==> config.mk <==
export PLATFORM = ihp-sg13g2
export DESIGN_NAME = shift_rows_stream
export DESIGN_NICKNAME = d
export VERILOG_FILES = /design/src/rtl/aes_pkg.sv /design/src/rtl/shift_rows_bank.sv /design/src/rtl/shift_rows_stream.sv
export SDC_FILE = /design/constraint.sdc
export NUM_CORES = 1
export LEC_CHECK = 0
export BUFFER_PORTS_ARGS = -buffer_cell sg13g2_buf_4
export CAP_MARGIN = 0
export CORE_UTILIZATION = 55
export CTS_CLUSTER_DIAMETER = 120
export CTS_CLUSTER_SIZE = 4
export DETAILED_ROUTE_END_ITERATION = 12
export GPL_TIMING_DRIVEN = 0
export MAX_ROUTING_LAYER = Metal4
export PLACE_DENSITY_LB_ADDON = 0.3
export SLEW_MARGIN = 15
export SYNTH_ARGS = -nofsm -noshare
export SYNTH_HDL_FRONTEND = slang
export SYNTH_SLANG_ARGS = --single-unit
==> constraint.sdc <==
create_clock -name clk -period 3.3 [get_ports clk]
set_input_delay 0.33 -clock clk [delete_from_list [all_inputs] [get_ports clk]]
set_output_delay 0.33 -clock clk [all_outputs]
set_load 0.02 [all_outputs]
==> src/rtl/aes_pkg.sv <==
// Shared AES byte-serial datapath definitions: state size, byte type and
// the ShiftRows index mapping used by the byte-serial permutation stages.
package aes_pkg;

  localparam int STATE_BYTES = 16;

  typedef logic [7:0] byte_t;
  typedef logic [3:0] idx_t;

  // Column-major state index k holds row k[1:0], column k[3:2].
  // Forward ShiftRows rotates row r left by r, so output (r, c) takes
  // input (r, (c + r) mod 4); the 2-bit add supplies the mod 4.
  function automatic idx_t sr_index(input idx_t k);
    logic [1:0] row;
    logic [1:0] col;
    row = k[1:0];
    col = k[3:2] + row;
    return {col, row};
  endfunction

endpackage

==> src/rtl/shift_rows_bank.sv <==
// One 16 x 8 state buffer: synchronous write port, combinational read port.
// Contents are not reset; the owner's full flags decide when data is valid.
module shift_rows_bank
  import aes_pkg::*;
(
  input  logic       clk,
  input  logic       wr_en,
  input  logic [3:0] wr_addr,
  input  logic [7:0] wr_data,
  input  logic [3:0] rd_addr,
  output logic [7:0] rd_data
);

  byte_t mem_q [STATE_BYTES];
  byte_t mem_d [STATE_BYTES];

  // Next contents: the addressed entry takes the write data when enabled.
  always_comb begin
    mem_d = mem_q;
    if (wr_en) begin
      mem_d[wr_addr] = wr_data;
    end
  end

  // Storage update; data only, so no reset.
  always_ff @(posedge clk) begin
    mem_q <= mem_d;
  end

  // Asynchronous read of the addressed entry.
  always_comb begin
    rd_data = mem_q[rd_addr];
  end

endmodule

==> src/rtl/shift_rows_stream.sv <==
// Byte-serial forward ShiftRows: fills one ping-pong bank in arrival order
// while draining the other through the SR permutation, one byte per cycle
// on each side with valid/ready back-pressure.
module shift_rows_stream
  import aes_pkg::*;
(
  input  logic       clk,
  input  logic       reset,
  input  logic       in_valid,
  output logic       in_ready,
  input  logic [7:0] in_byte,
  output logic       out_valid,
  input  logic       out_ready,
  output logic [7:0] out_byte,
  output logic       out_last
);

  localparam idx_t LAST_IDX = idx_t'(STATE_BYTES - 1);

  logic [1:0] full_q, full_d;
  logic       wr_bank_q, wr_bank_d;
  logic       rd_bank_q, rd_bank_d;
  idx_t       wr_cnt_q, wr_cnt_d;
  idx_t       rd_cnt_q, rd_cnt_d;

  logic       in_fire, out_fire;
  logic       wr_done, rd_done;
  logic [1:0] bank_we;
  idx_t       rd_idx;
  byte_t      rd_data [2];

  // Handshake and output decode; everything here depends only on registers
  // except the fire terms, so there is no in_* to out_* combinational path.
  always_comb begin
    in_ready   = !full_q[wr_bank_q];
    out_valid  = full_q[rd_bank_q];
    out_last   = out_valid && (rd_cnt_q == LAST_IDX);
    out_byte   = rd_data[rd_bank_q];
    in_fire    = in_valid && in_ready;
    out_fire   = out_valid && out_ready;
    wr_done    = in_fire && (wr_cnt_q == LAST_IDX);
    rd_done    = out_fire && (rd_cnt_q == LAST_IDX);
    rd_idx     = sr_index(rd_cnt_q);
    bank_we    = '0;
    bank_we[wr_bank_q] = in_fire;
  end

  // Pointer and flag update. Write only targets a non-full bank and read
  // only a full one, so a simultaneous completion always touches two
  // different banks and both flag updates can apply in the same cycle.
  always_comb begin
    full_d    = full_q;
    wr_bank_d = wr_bank_q;
    rd_bank_d = rd_bank_q;
    wr_cnt_d  = wr_cnt_q;
    rd_cnt_d  = rd_cnt_q;
    if (in_fire) begin
      wr_cnt_d = wr_cnt_q + idx_t'(1);
    end
    if (wr_done) begin
      full_d[wr_bank_q] = 1'b1;
      wr_bank_d         = !wr_bank_q;
    end
    if (out_fire) begin
      rd_cnt_d = rd_cnt_q + idx_t'(1);
    end
    if (rd_done) begin
      full_d[rd_bank_q] = 1'b0;
      rd_bank_d         = !rd_bank_q;
    end
  end

  // Control registers; reset drops every partial or undrained block.
  always_ff @(posedge clk) begin
    if (reset) begin
      full_q    <= '0;
      wr_bank_q <= 1'b0;
      rd_bank_q <= 1'b0;
      wr_cnt_q  <= '0;
      rd_cnt_q  <= '0;
    end else begin
      full_q    <= full_d;
      wr_bank_q <= wr_bank_d;
      rd_bank_q <= rd_bank_d;
      wr_cnt_q  <= wr_cnt_d;
      rd_cnt_q  <= rd_cnt_d;
    end
  end

  for (genvar b = 0; b < 2; b++) begin : g_bank
    shift_rows_bank u_bank (
      .clk     (clk),
      .wr_en   (bank_we[b]),
      .wr_addr (wr_cnt_q),
      .wr_data (in_byte),
      .rd_addr (rd_idx),
      .rd_data (rd_data[b])
    );
  end

endmodule

==> ihp-sg13g2_excerpts/config.mk <==
# Some lines of ihp-sg13g2/config.mk
# A value set with ?= is a default, which the design's own settings replace.
export DONT_USE_CELLS += \
sg13g2_lgcp_1 \
sg13g2_sighold \
sg13g2_slgcp_1 \
sg13g2_dfrbp_2
export IO_PLACER_V ?= Metal2
export IO_PLACER_H ?= Metal3
export CORE_MARGIN ?= 17.5
export PLACE_DENSITY ?= 0.65
export MIN_ROUTING_LAYER    ?= Metal2
export MAX_ROUTING_LAYER    ?= Metal5
==> ihp-sg13g2_excerpts/tech.lef <==
# Some lines of ihp-sg13g2/lef/sg13g2_tech.lef
LAYER Metal1
  TYPE ROUTING ;
  DIRECTION HORIZONTAL ;
  PITCH 0.42 ;
  WIDTH 0.16 ;
END Metal1
LAYER Metal2
  TYPE ROUTING ;
  DIRECTION VERTICAL ;
  PITCH 0.48 ;
  WIDTH 0.20 ;
END Metal2
LAYER Metal3
  TYPE ROUTING ;
  DIRECTION HORIZONTAL ;
  PITCH 0.42 ;
  WIDTH 0.20 ;
END Metal3
LAYER Metal4
  TYPE ROUTING ;
  DIRECTION VERTICAL ;
  PITCH 0.48 ;
  WIDTH 0.20 ;
END Metal4
LAYER Metal5
  TYPE ROUTING ;
  DIRECTION HORIZONTAL ;
  PITCH 0.42 ;
  WIDTH 0.20 ;
END Metal5
# Some lines of ihp-sg13g2/lef/sg13g2_stdcell.lef
SITE CoreSite
  CLASS CORE ;
  SIZE 0.48 BY 3.78 ;
END CoreSite
==> ihp-sg13g2_excerpts/setRC.tcl <==
# Some lines of ihp-sg13g2/setRC.tcl
# Resistance in kohm and capacitance in pF, per um of wire. Final timing uses extracted values instead.
set_layer_rc -layer Metal2 -resistance 2.53519E-03 -capacitance 1.69121E-04
set_layer_rc -layer Metal3 -resistance 1.54329E-03 -capacitance 1.82832E-04
set_layer_rc -layer Metal4 -resistance 6.31424E-04 -capacitance 1.66454E-04
set_layer_rc -layer Metal5 -resistance 6.84051E-04 -capacitance 8.57431E-05
set_wire_rc -signal -resistance 2.07259E-03 -capacitance 1.73072E-04
set_wire_rc -clock -resistance 2.48603E-03 -capacitance 1.44812E-04
==> ihp-sg13g2_excerpts/cells.lib <==
/* An excerpt, not the whole library; the values are those that the flow read. It holds, for a
   selection of cell families, the type with the most instances after synthesis (run 1). Some cells
   of the worst setup path after synthesis (run 1) are included. Delay tables are given for some
   arcs of that path. Where several tables fit an arc's edges, the slowest sets its delay; tables
   that set no delay on this path are left out. Further tables are examples, with their first few
   index points only. Everything else is left out. */
/* ihp-sg13g2/lib/sg13g2_stdcell_typ_1p20V_25C.lib */
library (sg13g2_stdcell_typ_1p20V_25C) {
  delay_model : table_lookup;
  capacitive_load_unit (1,pf);
  leakage_power_unit : "1pW";
  time_unit : "1ns";
  voltage_unit : "1V";
  input_threshold_pct_fall : 50;
  input_threshold_pct_rise : 50;
  nom_temperature : 25;
  nom_voltage : 1.2;
  output_threshold_pct_fall : 50;
  output_threshold_pct_rise : 50;
  slew_lower_threshold_pct_fall : 20;
  slew_lower_threshold_pct_rise : 20;
  slew_upper_threshold_pct_fall : 80;
  slew_upper_threshold_pct_rise : 80;
  operating_conditions (sg13g2_stdcell_typ_1p20V_25C) {
    process : 1;
    temperature : 25;
    voltage : 1.2;
  }
  lu_table_template (TIMING_DELAY_7x7ds1) {
    variable_1 : input_net_transition;
    variable_2 : total_output_net_capacitance;
  }
  power_lut_template (passive_POWER_7x1ds1) {
    variable_1 : input_transition_time;
  }
  cell (sg13g2_buf_8) {
    area : 23.5872;
    pin (X) {
      direction : "output";
      function : "A";
      max_capacitance : 2.4;
      timing () {
        related_pin : "A";
        timing_sense : positive_unate;
        timing_type : combinational;
        cell_fall (TIMING_DELAY_7x7ds1) {
          index_1 ("0.0186, 0.0966, 0.174, 0.3294, 0.6408, 1.263, 2.5074");
          index_2 ("0.001, 0.1872, 0.312, 0.5184, 0.864, 1.44, 2.4");
          values ( \
            "0.0630408, 0.128584, 0.164302, 0.222447, 0.319423, 0.480942, 0.749679", \
            "0.100198, 0.166951, 0.202729, 0.260967, 0.357986, 0.519298, 0.787991", \
            "0.124937, 0.193854, 0.229647, 0.287936, 0.384826, 0.546217, 0.814808", \
            "0.160674, 0.234479, 0.270332, 0.328381, 0.425315, 0.58644, 0.855168", \
            "0.209615, 0.292884, 0.329405, 0.386781, 0.483137, 0.643491, 0.912004", \
            "0.270826, 0.368124, 0.405768, 0.465241, 0.5607, 0.720198, 0.98756", \
            "0.347584, 0.465706, 0.509064, 0.569767, 0.666411, 0.82741, 1.09411" \
          );
        }
      }
    }
    pin (A) {
      direction : "input";
      capacitance : 0.00856578;
    }
  }
  cell (sg13g2_dfrbpq_1) {
    area : 48.9888;
    cell_leakage_power : 510.516;
    pin (Q) {
      direction : "output";
      function : "IQ";
      max_capacitance : 0.3;
    }
    pin (CLK) {
      direction : "input";
      capacitance : 0.00276968;
      internal_power () {
        rise_power (passive_POWER_7x1ds1) {
          index_1 ("0.0186, 0.0966, 0.174");
          values ( \
            "0.0110468, 0.0106605, 0.0106869" \
          );
        }
      }
    }
    pin (D) {
      direction : "input";
      capacitance : 0.00141962;
    }
    pin (RESET_B) {
      direction : "input";
      capacitance : 0.00508666;
    }
    ff (IQ,IQN) {
      clear : "RESET_B'";
      clocked_on : "CLK";
      next_state : "D";
    }
  }
  cell (sg13g2_mux2_1) {
    area : 18.144;
    cell_leakage_power : 246.339;
    pin (X) {
      direction : "output";
      function : "(!S*A0)+(S*A1)";
      max_capacitance : 0.3;
    }
    pin (A0) {
      direction : "input";
      capacitance : 0.00278055;
    }
    pin (A1) {
      direction : "input";
      capacitance : 0.00288461;
    }
    pin (S) {
      direction : "input";
      capacitance : 0.00505031;
    }
  }
  cell (sg13g2_nand2_1) {
    area : 7.2576;
    cell_leakage_power : 81.2456;
    pin (Y) {
      direction : "output";
      function : "!(A*B)";
      max_capacitance : 0.3;
    }
    pin (A) {
      direction : "input";
      capacitance : 0.00288593;
    }
    pin (B) {
      direction : "input";
      capacitance : 0.00297812;
    }
  }
  cell (sg13g2_nor2_1) {
    area : 7.2576;
    cell_leakage_power : 82.9235;
    pin (Y) {
      direction : "output";
      function : "!(A+B)";
      max_capacitance : 0.3;
    }
    pin (A) {
      direction : "input";
      capacitance : 0.00304068;
    }
    pin (B) {
      direction : "input";
      capacitance : 0.00291906;
    }
  }
  cell (sg13g2_nor3_2) {
    area : 16.3296;
    pin (Y) {
      direction : "output";
      function : "!(A+B+C)";
      max_capacitance : 0.6;
      timing () {
        related_pin : "C";
        timing_sense : negative_unate;
        timing_type : combinational;
        cell_fall (TIMING_DELAY_7x7ds1) {
          index_1 ("0.0186, 0.0966, 0.174, 0.3294, 0.6408, 1.263, 2.5074");
          index_2 ("0.001, 0.0468, 0.078, 0.1296, 0.216, 0.36, 0.6");
          values ( \
            "0.0219158, 0.0750388, 0.109612, 0.166759, 0.262387, 0.421814, 0.687382", \
            "0.0433905, 0.121461, 0.158881, 0.217158, 0.312757, 0.472176, 0.737876", \
            "0.0543906, 0.156197, 0.200116, 0.263631, 0.361862, 0.52141, 0.786924", \
            "0.0677191, 0.208145, 0.264289, 0.341338, 0.451942, 0.617763, 0.884254", \
            "0.0840272, 0.283749, 0.360884, 0.462441, 0.600295, 0.792951, 1.07718", \
            "0.100625, 0.386853, 0.497984, 0.638178, 0.825801, 1.07197, 1.41163", \
            "0.110892, 0.514108, 0.677646, 0.884244, 1.14497, 1.48558, 1.93061" \
          );
        }
      }
    }
    pin (A) {
      direction : "input";
      capacitance : 0.00575969;
    }
    pin (B) {
      direction : "input";
      capacitance : 0.0057518;
    }
    pin (C) {
      direction : "input";
      capacitance : 0.00557185;
    }
  }
  cell (sg13g2_xnor2_1) {
    area : 14.5152;
    pin (Y) {
      direction : "output";
      function : "!(A^B)";
      max_capacitance : 0.3;
      timing () {
        related_pin : "A";
        timing_sense : positive_unate;
        timing_type : combinational;
        when : "B";
        cell_fall (TIMING_DELAY_7x7ds1) {
          index_1 ("0.0186, 0.0966, 0.174, 0.3294, 0.6408, 1.263, 2.5074");
          index_2 ("0.001, 0.0234, 0.039, 0.0648, 0.108, 0.18, 0.3");
          values ( \
            "0.071193, 0.16795, 0.232227, 0.338121, 0.51493, 0.809684, 1.30039", \
            "0.106734, 0.203694, 0.26812, 0.374088, 0.551458, 0.84564, 1.33683", \
            "0.130174, 0.227612, 0.291968, 0.397946, 0.575111, 0.869976, 1.36067", \
            "0.163839, 0.262362, 0.326809, 0.43271, 0.609731, 0.904456, 1.39557", \
            "0.210486, 0.31224, 0.376005, 0.482153, 0.658833, 0.953468, 1.44452", \
            "0.269102, 0.378545, 0.442499, 0.54727, 0.723865, 1.01858, 1.50942", \
            "0.341313, 0.465667, 0.529794, 0.635591, 0.811128, 1.10565, 1.59615" \
          );
        }
      }
    }
    pin (A) {
      direction : "input";
      capacitance : 0.00562179;
    }
    pin (B) {
      direction : "input";
      capacitance : 0.00508831;
    }
  }
}
Word-level counts from Yosys, hierarchy flattened
Cells that the tools add are included.
{ "word_totals": {"out_inout_bits": 11, "wordCells": 91, "regBits": 268} }
{ "op_classes": {"order_cmp": 8, "n_bitwise": 7, "mux": 23, "eq_ne": 2, "n_reduce_logical": 11, "addsub": 3} }
{ "ops": {"columns": ["op", "n"], "rows": [
  ["128-bit bitwise mux", 2],
  ["8-bit binary-select mux with 4-bit select", 2],
  ["8-bit 2-to-1 mux", 8],
  ["8-bit demux with 4-bit select", 1],
  ["5-bit >= comparator (second input constant)", 2],
  ["4-bit NOT with 5-bit output", 2],
  ["4-bit by 1-bit adder with 4-bit output (second input constant)", 2],
  ["4-bit equality test (second input constant)", 2],
  ["1-bit logical AND", 8],
  ["1-bit 2-to-1 mux", 6],
  ["5-bit by 1-bit < comparator with 1-bit output (second input constant)", 1],
  ["2-bit AND", 2],
  ["1-bit by 2-bit < comparator with 1-bit output (second input constant)", 2],
  ["2-bit 2-to-1 mux", 2],
  ["1-bit zero test", 3],
  ["2-bit adder", 1],
  ["1-bit demux with 1-bit select", 2],
  ["1-bit >= comparator (second input constant)", 2],
  ["2-bit >= comparator (second input constant)", 1],
  ["1-bit NOT with 2-bit output", 1],
  ["2-bit NOT", 1],
  ["2-bit bitwise OR", 1]
]} }

Longest topological paths before layout
Gate-level depths: netlist (run 1).
{ "logic_depth": {"depth_word": 8, "ltp_mapped": 9} }

Cells and area by module
Synthesis (run 1) repeated with hierarchy kept, for this count alone.
{ "unflattened": {"hier_cells": 861, "hier_area_um2": 23351.9} }
{ "by_module_without_submodules": {"columns": ["module", "n_inst", "seq_area_each_um2", "area_per_inst_um2", "cells_per_inst"], "rows": [
  ["shift_rows_bank", 2, 6270.6, 10949.3, 386],
  ["shift_rows_stream", 1, 587.9, 1453.3, 89]
]} }

Least setup slack after synthesis (run 1)
Ideal clock, no wire load.
{ "synth_timing": {"kind": "reg2out", "startpoint": "reg rd_cnt_q[2]", "endpoint": "out out_byte[5]", "path_slack_ns": 1.851, "stages_incl_launch_ff": 10, "required_ns": 2.970, "arrival_time_ns": 1.119, "n_path_buf": 3, "cell_sequence": "dfrbpq_1 buf_8 and2_1 buf_8 xnor2_1 and2_1 buf_8 o21ai_1 nor3_2 or4_1"} }
{ "synth_between": {"elab_chain_len": 8, "elab_cells_between_ends": 11} }
{ "synth_lines": {"columns": ["element", "line", "text"], "rows": [
  ["start: declaration", "shift_rows_stream.sv:24", "idx_t rd_cnt_q, rd_cnt_d;"],
  ["start signal: assignment", "shift_rows_stream.sv:86", "rd_cnt_q <= rd_cnt_d;"],
  ["2-bit adder (*)", "aes_pkg.sv:17", "col = k[3:2] + row;"],
  ["4-bit NOT with 5-bit output (not written as such) (*)", "shift_rows_bank.sv:32", "rd_data = mem_q[rd_addr];"],
  ["8-bit binary-select mux with 4-bit select", "shift_rows_bank.sv:32", null],
  ["8-bit 2-to-1 mux (not written as such) (2 in a row)", "shift_rows_bank.sv:32", null],
  ["8-bit 2-to-1 mux (not written as such) (*) (3 in a row)", "shift_rows_stream.sv:38", "out_byte = rd_data[rd_bank_q];"],
  ["end: declaration", "shift_rows_stream.sv:14", "output logic [7:0] out_byte,"]
]} }
Mark *: on every way between the ends. The rest lies on a longest branch, timed or not. The select of a mux whose other input is x is not followed.

Worst setup path after layout (run 1)
{ "layout_timing": {"startpoint": "reg rd_cnt_q[0]", "endpoint": "out out_byte[5]"} }
{ "layout_between": {"elab_chain_len": 8, "elab_cells_between_ends": 11} }
{ "layout_lines": {"columns": ["element", "line"], "rows": [
  ["2-bit adder", "aes_pkg.sv:17"],
  ["4-bit NOT with 5-bit output (not written as such) (*)", "shift_rows_bank.sv:32"],
  ["8-bit binary-select mux with 4-bit select", "shift_rows_bank.sv:32"],
  ["8-bit 2-to-1 mux (not written as such) (2 in a row)", "shift_rows_bank.sv:32"],
  ["8-bit 2-to-1 mux (not written as such) (*) (3 in a row)", "shift_rows_stream.sv:38"]
]} }
Marks and branches as above.

The excerpt's cells in the synthesized netlist (run 1)
{ "synth_cells_by_type": {"columns": ["lib_cell", "n", "area_um2"], "rows": [
  ["mux2_1", 319, 5787.9],
  ["dfrbpq_1", 268, 13129.0],
  ["nand2_1", 136, 987.0],
  ["nor2_1", 98, 711.2],
  ["buf_8", 5, 117.9],
  ["xnor2_1", 5, 72.6],
  ["nor3_2", 1, 16.3],
  ["types not in the excerpt (21)", 308, 2998.2],
  ["total", 1140, 23820.3]
]} }

Slew, load and delay along the worst setup path after synthesis (run 1)
Ideal clock, no wire load.
{ "synth_path_start": {"kind": "reg2out", "launch_clk_at_ns": 0.0000} }
{ "synth_path_arcs": {"columns": ["lib_cell", "arc", "edges", "in_slew_ns", "load_pF", "arc_delay_ns"], "rows": [
  ["dfrbpq_1", "CLK->Q", "rise->fall", 0.0000, 0.0084, 0.1635],
  ["buf_8", "A->X", "fall->fall", 0.0358, 0.0319, 0.0821],
  ["and2_1", "B->X", "fall->fall", 0.0280, 0.0084, 0.0845],
  ["buf_8", "A->X", "fall->fall", 0.0371, 0.0158, 0.0771],
  ["xnor2_1", "A->Y", "fall->fall", 0.0222, 0.0220, 0.1636],
  ["and2_1", "B->X", "fall->fall", 0.1444, 0.0084, 0.1313],
  ["buf_8", "A->X", "fall->fall", 0.0399, 0.0248, 0.0816],
  ["o21ai_1", "B1->Y", "fall->rise", 0.0256, 0.0057, 0.0452],
  ["nor3_2", "C->Y", "rise->fall", 0.0962, 0.0024, 0.0457],
  ["or4_1", "C->X", "fall->fall", 0.0325, 0.0200, 0.2444]
]} }
{ "synth_capture": {"arrival_time_ns": 1.1189, "required_ns": 2.9700, "path_slack_ns": 1.8511} }

==> impl_metrics.ini, run 1 <==
[sta]
layout_setup_ws_ns = 0.425
slew_viols_final = 0
worst_relative_slew_slack_pct = 82.0
timing.final.hold_violations = 0
tightest_slew_ns = 0.451
timing.clock.skew_ns = 0.00665
final-setup-viol-count = 0
setup_repair_after_global_routing_missed_its_margin = false
setup_tns_ns = 0
min_period_ns = 2.87
layout_worst_path_cycle_share_pct = 87.1
maxClockFrequency_mhz = 348
drv_fanout = 1

[setup_path]
worst_setup_path_type = reg -> out
start_kind = register
timing.critical_path.fanout_max = 8
worst_reg_to_reg_setup_slack_ns = 1.23
timing.critical_path.to_type = output port
crit_path_end = out_byte[5]
crit_start = rd_cnt_q[0]$_SDFFE_PP0P_
worst_ep_required_time_ns = 2.97
worst_r2r_endpoint = full_q[1]$_SDFF_PP0_
worst-endpoint-arrival_ns = 2.54
worst_r2r_startpoint = rd_cnt_q[0]$_SDFFE_PP0P_
worst-r2r-cell-count = 11

[global_routing]
wire_length_of_the_first_global_routing_pass_mm = 82.2
vias_in_the_first_global_route = 10200
antenna_violations_before_repair = 0
track_usage_pct = 17.6
global_route.overflow_total = 0
largest_net_degree_at_the_start_of_global_routing = 17

[synth]
synth_ff_type = sg13g2_dfrbpq_1
synth_instances = 1140
post_synth.cell_area_avg_sq_um = 20.9
yosysUniqueCellTypes = 28
ys_ff_latch = 268
synth_seq_area_share_pct = 55.1
yosys_warnings = 1
synth_area_sq_um = 23800

[floorplan]
die-area_sq_um = 59100
tapcell.inserted = 0
num_rows = 54
die-height_um = 243
core_sq_um = 42400
die_boundary_width_um = 243
ioPinCount = 23
initial_utilization_pct = 56.2

[placed_design]
detailed_place_hpwl_mm = 40.6
io_buffer_count = 14
place.gp.congestion = 0.594
pre_cts_ws_ns = 0.899

[power_and_ir_drop]
finalPower_mw = 10.7
vdd_ir_drop_max_mv = 4.66
power.density_nw_per_um2 = 346
power.leakage_nw = 992

[route]
detail_route.wl_per_cell_um = 35.5
drt.antenna.violating_nets = 0
first_pass_iters = 5
remaining_drc_errors = 0
route.vias.total = 9987
number_of_drc_markers_in_iteration_0 = 950
vias_per_cell = 6.30
drt-total-wl_mm = 56.3

[finish]
most-common-layout-cells = sg13g2_mux2_1 (319), sg13g2_dfrbpq_1 (268), sg13g2_tiehi (268), sg13g2_nand2_1 (136), sg13g2_buf_1 (126)
filler_cell_count = 1685
sequential_cell_area_sq_um = 13100
area_growth_syn_to_layout_pct = 29.4
antenna-diode-count = 0
layout.cells.most_common = sg13g2_mux2_1
drive_above_1_share_pct = 10.9
multi_input_area_sq_um = 9550
nets = 1586

[job]
reported_max_cap_violation_count = 0

[run_status]
violations = max-fanout violations
status = finished, violations left

[clock_network]
ctsLongestPathBuffers = 3
cts-root-buf = sg13g2_buf_8
cts_hold_buf = 0
clock_sinks = 268
post_cts.resized_instances = 0
numCtsBuffers = 84
clock_tree.htree_level_count = 4
post_cts.repair.setup_buffers = 0
cts.reportedPaths.clkPinSlew_ns = 0.02
cts_tree = done
worstSkewPairLatency_ns = 0.40

[hold_path]
worst_hold_path_type = in -> reg
## flip-flops by register name, indices dropped and copies added (netlist names)
signal / count
g_bank.u_bank.mem_q: 256
rd_cnt_q: 4
wr_cnt_q: 4
full_q: 2
rd_bank_q: 1
wr_bank_q: 1
## how the worst min path moves through the flow
stage / depth (start not counted) / end / start / slack (ns)
finish: 2 / wr_bank_q$_SDFFE_PP0P_ / reset / 0.08
detailed placement: 1 / g_bank[1].u_bank.mem_q[91]$_DFFE_PP_ / g_bank[1].u_bank.mem_q[91]$_DFFE_PP_ / 0.31
CTS: 2 / wr_bank_q$_SDFFE_PP0P_ / reset / 0.06
global placement: 1 / g_bank[0].u_bank.mem_q[126]$_DFFE_PP_ / g_bank[0].u_bank.mem_q[126]$_DFFE_PP_ / 0.31
floorplan: 1 / g_bank[0].u_bank.mem_q[21]$_DFFE_PP_ / g_bank[0].u_bank.mem_q[21]$_DFFE_PP_ / 0.30
global route: 2 / wr_bank_q$_SDFFE_PP0P_ / reset / 0.05
## synth_stat cells (3+ instances only)
library cell / n / area share [%]
sg13g2_nand2b_1: 4 / 0.15
sg13g2_nand2_1: 136 / 4.1
sg13g2_nor2b_1: 4 / 0.15
sg13g2_a22oi_1: 74 / 3.4
sg13g2_nor3_1: 31 / 1.2
sg13g2_o21ai_1: 11 / 0.42
sg13g2_buf_8: 5 / 0.50
sg13g2_xnor2_1: 5 / 0.30
sg13g2_buf_4: 13 / 0.79
sg13g2_and2_1: 6 / 0.23
sg13g2_nand3b_1: 4 / 0.21
sg13g2_nand4_1: 3 / 0.14
sg13g2_a21oi_1: 33 / 1.3
sg13g2_nor2_1: 98 / 3.0
sg13g2_dfrbpq_1: 268 / 55
sg13g2_nand3_1: 4 / 0.15
sg13g2_inv_1: 5 / 0.11
sg13g2_mux2_1: 319 / 24
sg13g2_xor2_1: 6 / 0.37
sg13g2_buf_2: 41 / 1.6
sg13g2_buf_1: 59 / 1.8
## per-stage QoR
stage                     cell area, sq um  hold slack (ns)  utilization, %  instances
after detailed placement             26500            0.309            62.3       1488
final                                30800           0.0808            72.7       1585
after global placement               26000            0.308            61.2       1421
after floorplan                      25800            0.297               -       1407
after CTS                            30800           0.0567            72.7       1585
after global routing                 30800           0.0515            72.7       1585
## kinds of logic after synthesis
logic type                share of synthesized area (%)
muxes                                              24.6
AOI/OAI and AO/OA                                  5.05
buffers and inverters                              4.76
and+or+nand+nor                                    9.76
DFF                                                55.1
other                                            0.0305
xor gates and xnor gates                          0.670
## routing by layer
layer   routed length (um)  track usage (%)
Metal2               26500             30.0
Metal3               25300             20.6
Metal4                4540             1.21
Metal5                   0                -
## cell type report
class | count | share of cell area (%)
Buffer | 118 | 3.59
Clock buffer | 97 | 14.2
Inverter | 5 | 0.0883
Multi-Input combinational cell | 748 | 31.0
Sequential cell | 268 | 42.6
Tie cell | 268 | 6.31
Timing Repair Buffer | 81 | 2.24
## critical path, cell delays in order, from the launching register on
cell and delay [ns]:
sg13g2_dfrbpq_1 0.18, sg13g2_buf_8 0.08, sg13g2_buf_1 0.15, sg13g2_buf_2 0.15, sg13g2_buf_1 0.31, sg13g2_buf_2 0.20, sg13g2_buf_1 0.30, sg13g2_mux2_1 0.21
sg13g2_nor2_1 0.05, sg13g2_nor3_1 0.22, sg13g2_or4_1 0.18, sg13g2_buf_4 0.12
## power breakdown
group / switching (mW) / internal [mW]
Sequential: 0.0516 / 4.61
Clock: 1.44 / 4.22
Combinational: 0.179 / 0.143
No activity file was read; power rests on OpenSTA's default activity.
==> inputs of run 2 (changes only) <==
--- a/config.mk
+++ b/config.mk
@@ -7,6 +7,8 @@
 export LEC_CHECK = 0
 export BUFFER_PORTS_ARGS = -buffer_cell sg13g2_buf_4
 export CAP_MARGIN = 0
+export CELL_PAD_IN_SITES_DETAIL_PLACEMENT = 1
+export CELL_PAD_IN_SITES_GLOBAL_PLACEMENT = 1
 export CORE_UTILIZATION = 55
 export CTS_CLUSTER_DIAMETER = 120
 export CTS_CLUSTER_SIZE = 4
==> impl_metrics.ini, run 2 (same netlist as run 1, synthesis figures left out) <==
[finish]
largest_registers_ranked_by_flip_flop_count = g_bank.u_bank.mem_q: 256 flops, rd_cnt_q: 4 flops, wr_cnt_q: 4 flops
nets = 1587
instances_no_fill = 1586
postLayoutCellArea_sq_um = 30800
drive_above_1_share_pct = 11.0
largest_reg_flops = 256
area_growth_syn_to_layout_pct = 29.5
most-common-layout-cells = sg13g2_mux2_1 (319), sg13g2_dfrbpq_1 (268), sg13g2_tiehi (268), sg13g2_nand2_1 (136), sg13g2_buf_1 (125)
largest-register = g_bank.u_bank.mem_q
filler_cell_count = 2260
layout.cells.most_common = sg13g2_mux2_1
post-route-util_pct = 72.7
antenna-diode-count = 0

[sta]
setup_repair_after_global_routing_missed_its_margin = false
worst_relative_slew_slack_pct = 82.1
maxClockFrequency_mhz = 312
timing.clock.skew_ns = 0.0353
layout_setup_ws_ns = 0.0962
tightest_slew_ns = 0.450
final-setup-viol-count = 0
min_period_ns = 3.20
fin_worst_hold_slack_ns = 0.223
slew_viols_final = 0
drv_fanout = 1
timing.final.hold_violations = 0
layout_worst_path_cycle_share_pct = 97.1
setup_tns_ns = 0

[clock_network]
numCtsBuffers = 84
clock_tree.htree_level_count = 4
worstSkewPairLatency_ns = 0.43
cts-root-buf = sg13g2_buf_8
clock_sinks = 268
cts.reportedPaths.clkPinSlew_ns = 0.02
cts_tree = done
ctsLongestPathBuffers = 3

[placed_design]
pre_cts_ws_ns = 0.674
place.gp.congestion = 0.586
placed_cell_area_sq_um = 26400
placed_cells_incl_taps = 1487
detailed_place_hpwl_mm = 43.5
io_buffer_count = 14

[route]
vias_per_cell = 7.37
drt.antenna.violating_nets = 0
first_pass_iters = 5
detail_route.wl_per_cell_um = 50.2
route.vias.total = 11700
drt-total-wl_mm = 79.6
number_of_drc_markers_in_iteration_0 = 1355
remaining_drc_errors = 0

[floorplan]
tapcell.inserted = 0
die-height_um = 243
die-area_sq_um = 59100
ioPinCount = 23
initial_utilization_pct = 56.2
num_rows = 54
core_sq_um = 42400
die_boundary_width_um = 243

[global_routing]
global_route.overflow_total = 0
antenna_violations_before_repair = 0
track_usage_pct = 22.3
vias_in_the_first_global_route = 11400
largest_net_degree_at_the_start_of_global_routing = 17
wire_length_of_the_first_global_routing_pass_mm = 103

[job]
reported_max_cap_violation_count = 0

[power_and_ir_drop]
power.leakage_nw = 808
finalPower_mw = 10.9
vdd_ir_drop_max_mv = 5.22
power.density_nw_per_um2 = 353

[setup_path]
worst_ep_required_time_ns = 2.97
timing.critical_path.to_type = output port
worst-endpoint-arrival_ns = 2.87
timing.critical_path.fanout_max = 8
start_kind = register
worst_setup_path_type = reg -> out

[run_status]
violations = max-fanout violations
status = finished, violations left

[hold_path]
worst_hold_path_type = in -> reg
run 2: worst max-delay path, stage by stage (launching register included):
cell and delay (ns):
sg13g2_dfrbpq_1 0.19, sg13g2_buf_8 0.09, sg13g2_buf_1 0.29, sg13g2_nor2_1 0.23
sg13g2_buf_1 0.19, sg13g2_buf_1 0.29, sg13g2_a22oi_1 0.27, sg13g2_a21oi_1 0.16
sg13g2_nor3_1 0.37, sg13g2_a22oi_1 0.20, sg13g2_nand2_1 0.10, sg13g2_buf_4 0.12
run 2: layout make-up:
| cell class | instances | area (sq um) | share of cell area (%) |
|---|---|---|---|
| multi-input combinational | 748 | 9550 | 31.0 |
| inverter | 5 | 27.2 | 0.0882 |
| timing repair buffer | 82 | 708 | 2.29 |
| buffer | 118 | 1110 | 3.59 |
| sequential | 268 | 13100 | 42.6 |
| tie | 268 | 1950 | 6.31 |
| clock buffer | 97 | 4380 | 14.2 |
run 2: final timing paths:
path	slack, ns	depth (start not counted)	from	endpoint
max	0.1	11	rd_cnt_q[2]$_SDFFE_PP0P_	out_byte[1]
min reg2reg	0.32	1	g_bank[1].u_bank.mem_q[3]$_DFFE_PP_	g_bank[1].u_bank.mem_q[3]$_DFFE_PP_
min	0.22	2	in_byte[2]	g_bank[1].u_bank.mem_q[74]$_DFFE_PP_
max reg2reg	1.14	10	rd_cnt_q[0]$_SDFFE_PP0P_	rd_bank_q$_SDFFE_PP0P_
run 2: what timing repair did:
action | CTS | global route
hold buffers | 0 | 1
endpoints found under the hold margin | 0 | 1
setup buffers | 0 | 0
resized for setup | 0 | 1
endpoints found under the setup margin | 0 | 1
run 2: metal layers:
layer	up-vias	global-route usage (%)	routed length (um)
Metal1	4795	-	-
Metal2	5958	39.7	39200
Metal3	941	23.2	31500
Metal4	0	3.90	8910
Metal5	-	-	0
run 2: where the power goes:
part	total, mW	switching [mW]	internal (mW)
sequential	4.68	0.0673	4.61
combinational	0.359	0.215	0.144
clock	5.86	1.63	4.23
total	10.9	1.92	8.99
==> inputs of run 3 (changes only) <==
--- a/config.mk
+++ b/config.mk
@@ -9,7 +9,9 @@
 export CAP_MARGIN = 0
 export CELL_PAD_IN_SITES_DETAIL_PLACEMENT = 1
 export CELL_PAD_IN_SITES_GLOBAL_PLACEMENT = 1
+export CORE_MARGIN = 25
 export CORE_UTILIZATION = 55
+export CTS_BUF_LIST = sg13g2_buf_4 sg13g2_buf_8 sg13g2_buf_16
 export CTS_CLUSTER_DIAMETER = 120
 export CTS_CLUSTER_SIZE = 4
 export DETAILED_ROUTE_END_ITERATION = 12
==> impl_metrics.ini, run 3 (same netlist as run 1, synthesis figures left out) <==
[setup_path]
worst_setup_path_type = reg -> out
crit_start = rd_cnt_q[1]$_SDFFE_PP0P_
crit_path_max_incr_delay_ns = 0.28
worst-r2r-cell-count = 11
worst_ep_required_time_ns = 2.97
start_kind = register
worst-endpoint-arrival_ns = 2.73
timing.critical_path.cells = buf_2 -> buf_2 -> buf_1 -> buf_2 -> buf_1 -> nand2_1 -> a22oi_1 -> nor2_1 -> nor3_1 -> a22oi_1 -> nand2_1 -> buf_4
worst_r2r_startpoint = rd_cnt_q[0]$_SDFFE_PP0P_
timing.critical_path.to_type = output port
crit_slowest_cell = sg13g2_buf_1
timing.critical_path.fanout_max = 8
worst_path_most_repeated_cell = sg13g2_buf_2

[power_and_ir_drop]
vdd_ir_drop_max_mv = 5.00
power.density_nw_per_um2 = 350
power.leakage_nw = 799

[hold_path]
min-delay-start = reset
worst_hold_path_type = in -> reg
holdPathStages = 2

[floorplan]
initial_utilization_pct = 56.3
tapcell.inserted = 0
ioPinCount = 23
die_boundary_width_um = 258
die-height_um = 258
core_sq_um = 42300
die-area_sq_um = 66600
num_rows = 54

[finish]
post-route-util_pct = 72.8
filler_cell_count = 2263
largest-register = g_bank.u_bank.mem_q
drive_above_1_share_pct = 10.9
largest_registers_ranked_by_flip_flop_count = g_bank.u_bank.mem_q: 256 flops, rd_cnt_q: 4 flops, wr_cnt_q: 4 flops
nets = 1586
most-common-layout-cells = sg13g2_mux2_1 (319), sg13g2_dfrbpq_1 (268), sg13g2_tiehi (268), sg13g2_nand2_1 (136), sg13g2_buf_1 (126)
largest_reg_flops = 256
antenna-diode-count = 0
layout.cells.most_common = sg13g2_mux2_1
area_growth_syn_to_layout_pct = 29.4

[sta]
slew_viols_final = 0
final-setup-viol-count = 0
setup_repair_after_global_routing_missed_its_margin = false
tightest_slew_ns = 0.403
setup_tns_ns = 0
timing.final.hold_violations = 0
timing.clock.skew_ns = 0.00877
worst_relative_slew_slack_pct = 83.9
layout_worst_path_cycle_share_pct = 92.7
drv_fanout = 1
maxClockFrequency_mhz = 327
min_period_ns = 3.06

[run_status]
status = finished, violations left
violations = max-fanout violations

[job]
reported_max_cap_violation_count = 0

[route]
routedLengthmetal2_mm = 35.5
metal3WireLength_mm = 29.0
route.vias.total = 11000
detail_route.wl_per_cell_um = 45.5
first_pass_iters = 5
wl_metal4_mm = 7.65
remaining_drc_errors = 0
number_of_drc_markers_in_iteration_0 = 1034
drt.antenna.violating_nets = 0
vias_per_cell = 6.96
drt-total-wl_mm = 72.1

[global_routing]
largest_net_degree_at_the_start_of_global_routing = 17
vias_in_the_first_global_route = 11400
wire_length_of_the_first_global_routing_pass_mm = 104
global_route.overflow_total = 0
antenna_violations_before_repair = 0
track_usage_pct = 20.1

[clock_network]
cts_tree = done
post_cts.repair.setup_buffers = 0
clock_tree.htree_level_count = 4
cts.reportedPaths.clkPinSlew_ns = 0.02
post_cts.resized_instances = 0
ctsLongestPathBuffers = 3
worstSkewPairLatency_ns = 0.41
cts-root-buf = sg13g2_buf_8
numCtsBuffers = 84
clock_sinks = 268
cts_hold_buf = 0

[placed_design]
detailed_place_hpwl_mm = 44.3
io_buffer_count = 14
place.gp.congestion = 0.585
==> run 3: cell count changes in the layout (fill, tap and decap cells not counted), sizes merged <==
cell | before | now
dlygate4sd3 | 1 | 0
==> run 3: path summary, 6_finish.rpt <==
kind / slack (ns) / to
setup reg to reg: 1.11 / full_q[1]$_SDFF_PP0_
setup / recovery: 0.24 / out_byte[4]
hold reg to reg: 0.31 / g_bank[0].u_bank.mem_q[26]$_DFFE_PP_
hold / removal: 0.07 / wr_bank_q$_SDFFE_PP0P_
==> run 3: where the power goes <==
part	total [mW]	internal, mW	switching [mW]
sequential	4.68	4.61	0.0659
clock	5.77	4.23	1.54
combinational	0.348	0.143	0.205
total	10.8	8.98	1.81
==> run 3: layout make-up <==
cell class              count  area, sq um  share of cell area (%)
flip-flops and latches    268        13100                    42.6
multi-input cells         748         9550                    31.0
clock buffers              97         4380                    14.2
tie cells                 268         1950                    6.31
plain buffers             118         1110                    3.59
repair buffers             81          689                    2.24
inverters                   5         27.2                  0.0883
==> run 3: metrics by stage <==
step                      hold WS [ns]  power (mW)  instance area [sq um]  setup WS, ns  cells
after floorplan                  0.297        4.89                  25800          1.85   1407
after global placement           0.307        4.98                  26000          1.28   1421
after detailed placement         0.311        5.01                  26500         0.833   1488
after CTS                       0.0415        10.7                  30800         0.209   1585
after global routing            0.0415        11.0                  30800        0.0631   1585
final                           0.0703        10.8                  30800         0.243   1585
==> run 3: worst max-delay path, delay by kind of cell, from the launching register on <==
kind | cells | cell delay [ns]
simple gates | 4 | 0.69
flops | 1 | 0.17
compound gates | 2 | 0.40
buf+inv | 6 | 1.07
==> run 3: per-layer routing <==
metal | global-route usage [%] | part of all wire [%] | vias up
Metal5 | - | 0 | -
Metal4 | 3.07 | 11 | 0
Metal3 | 20.6 | 40 | 735
Metal2 | 36.4 | 49 | 5501
Metal1 | - | - | 4801
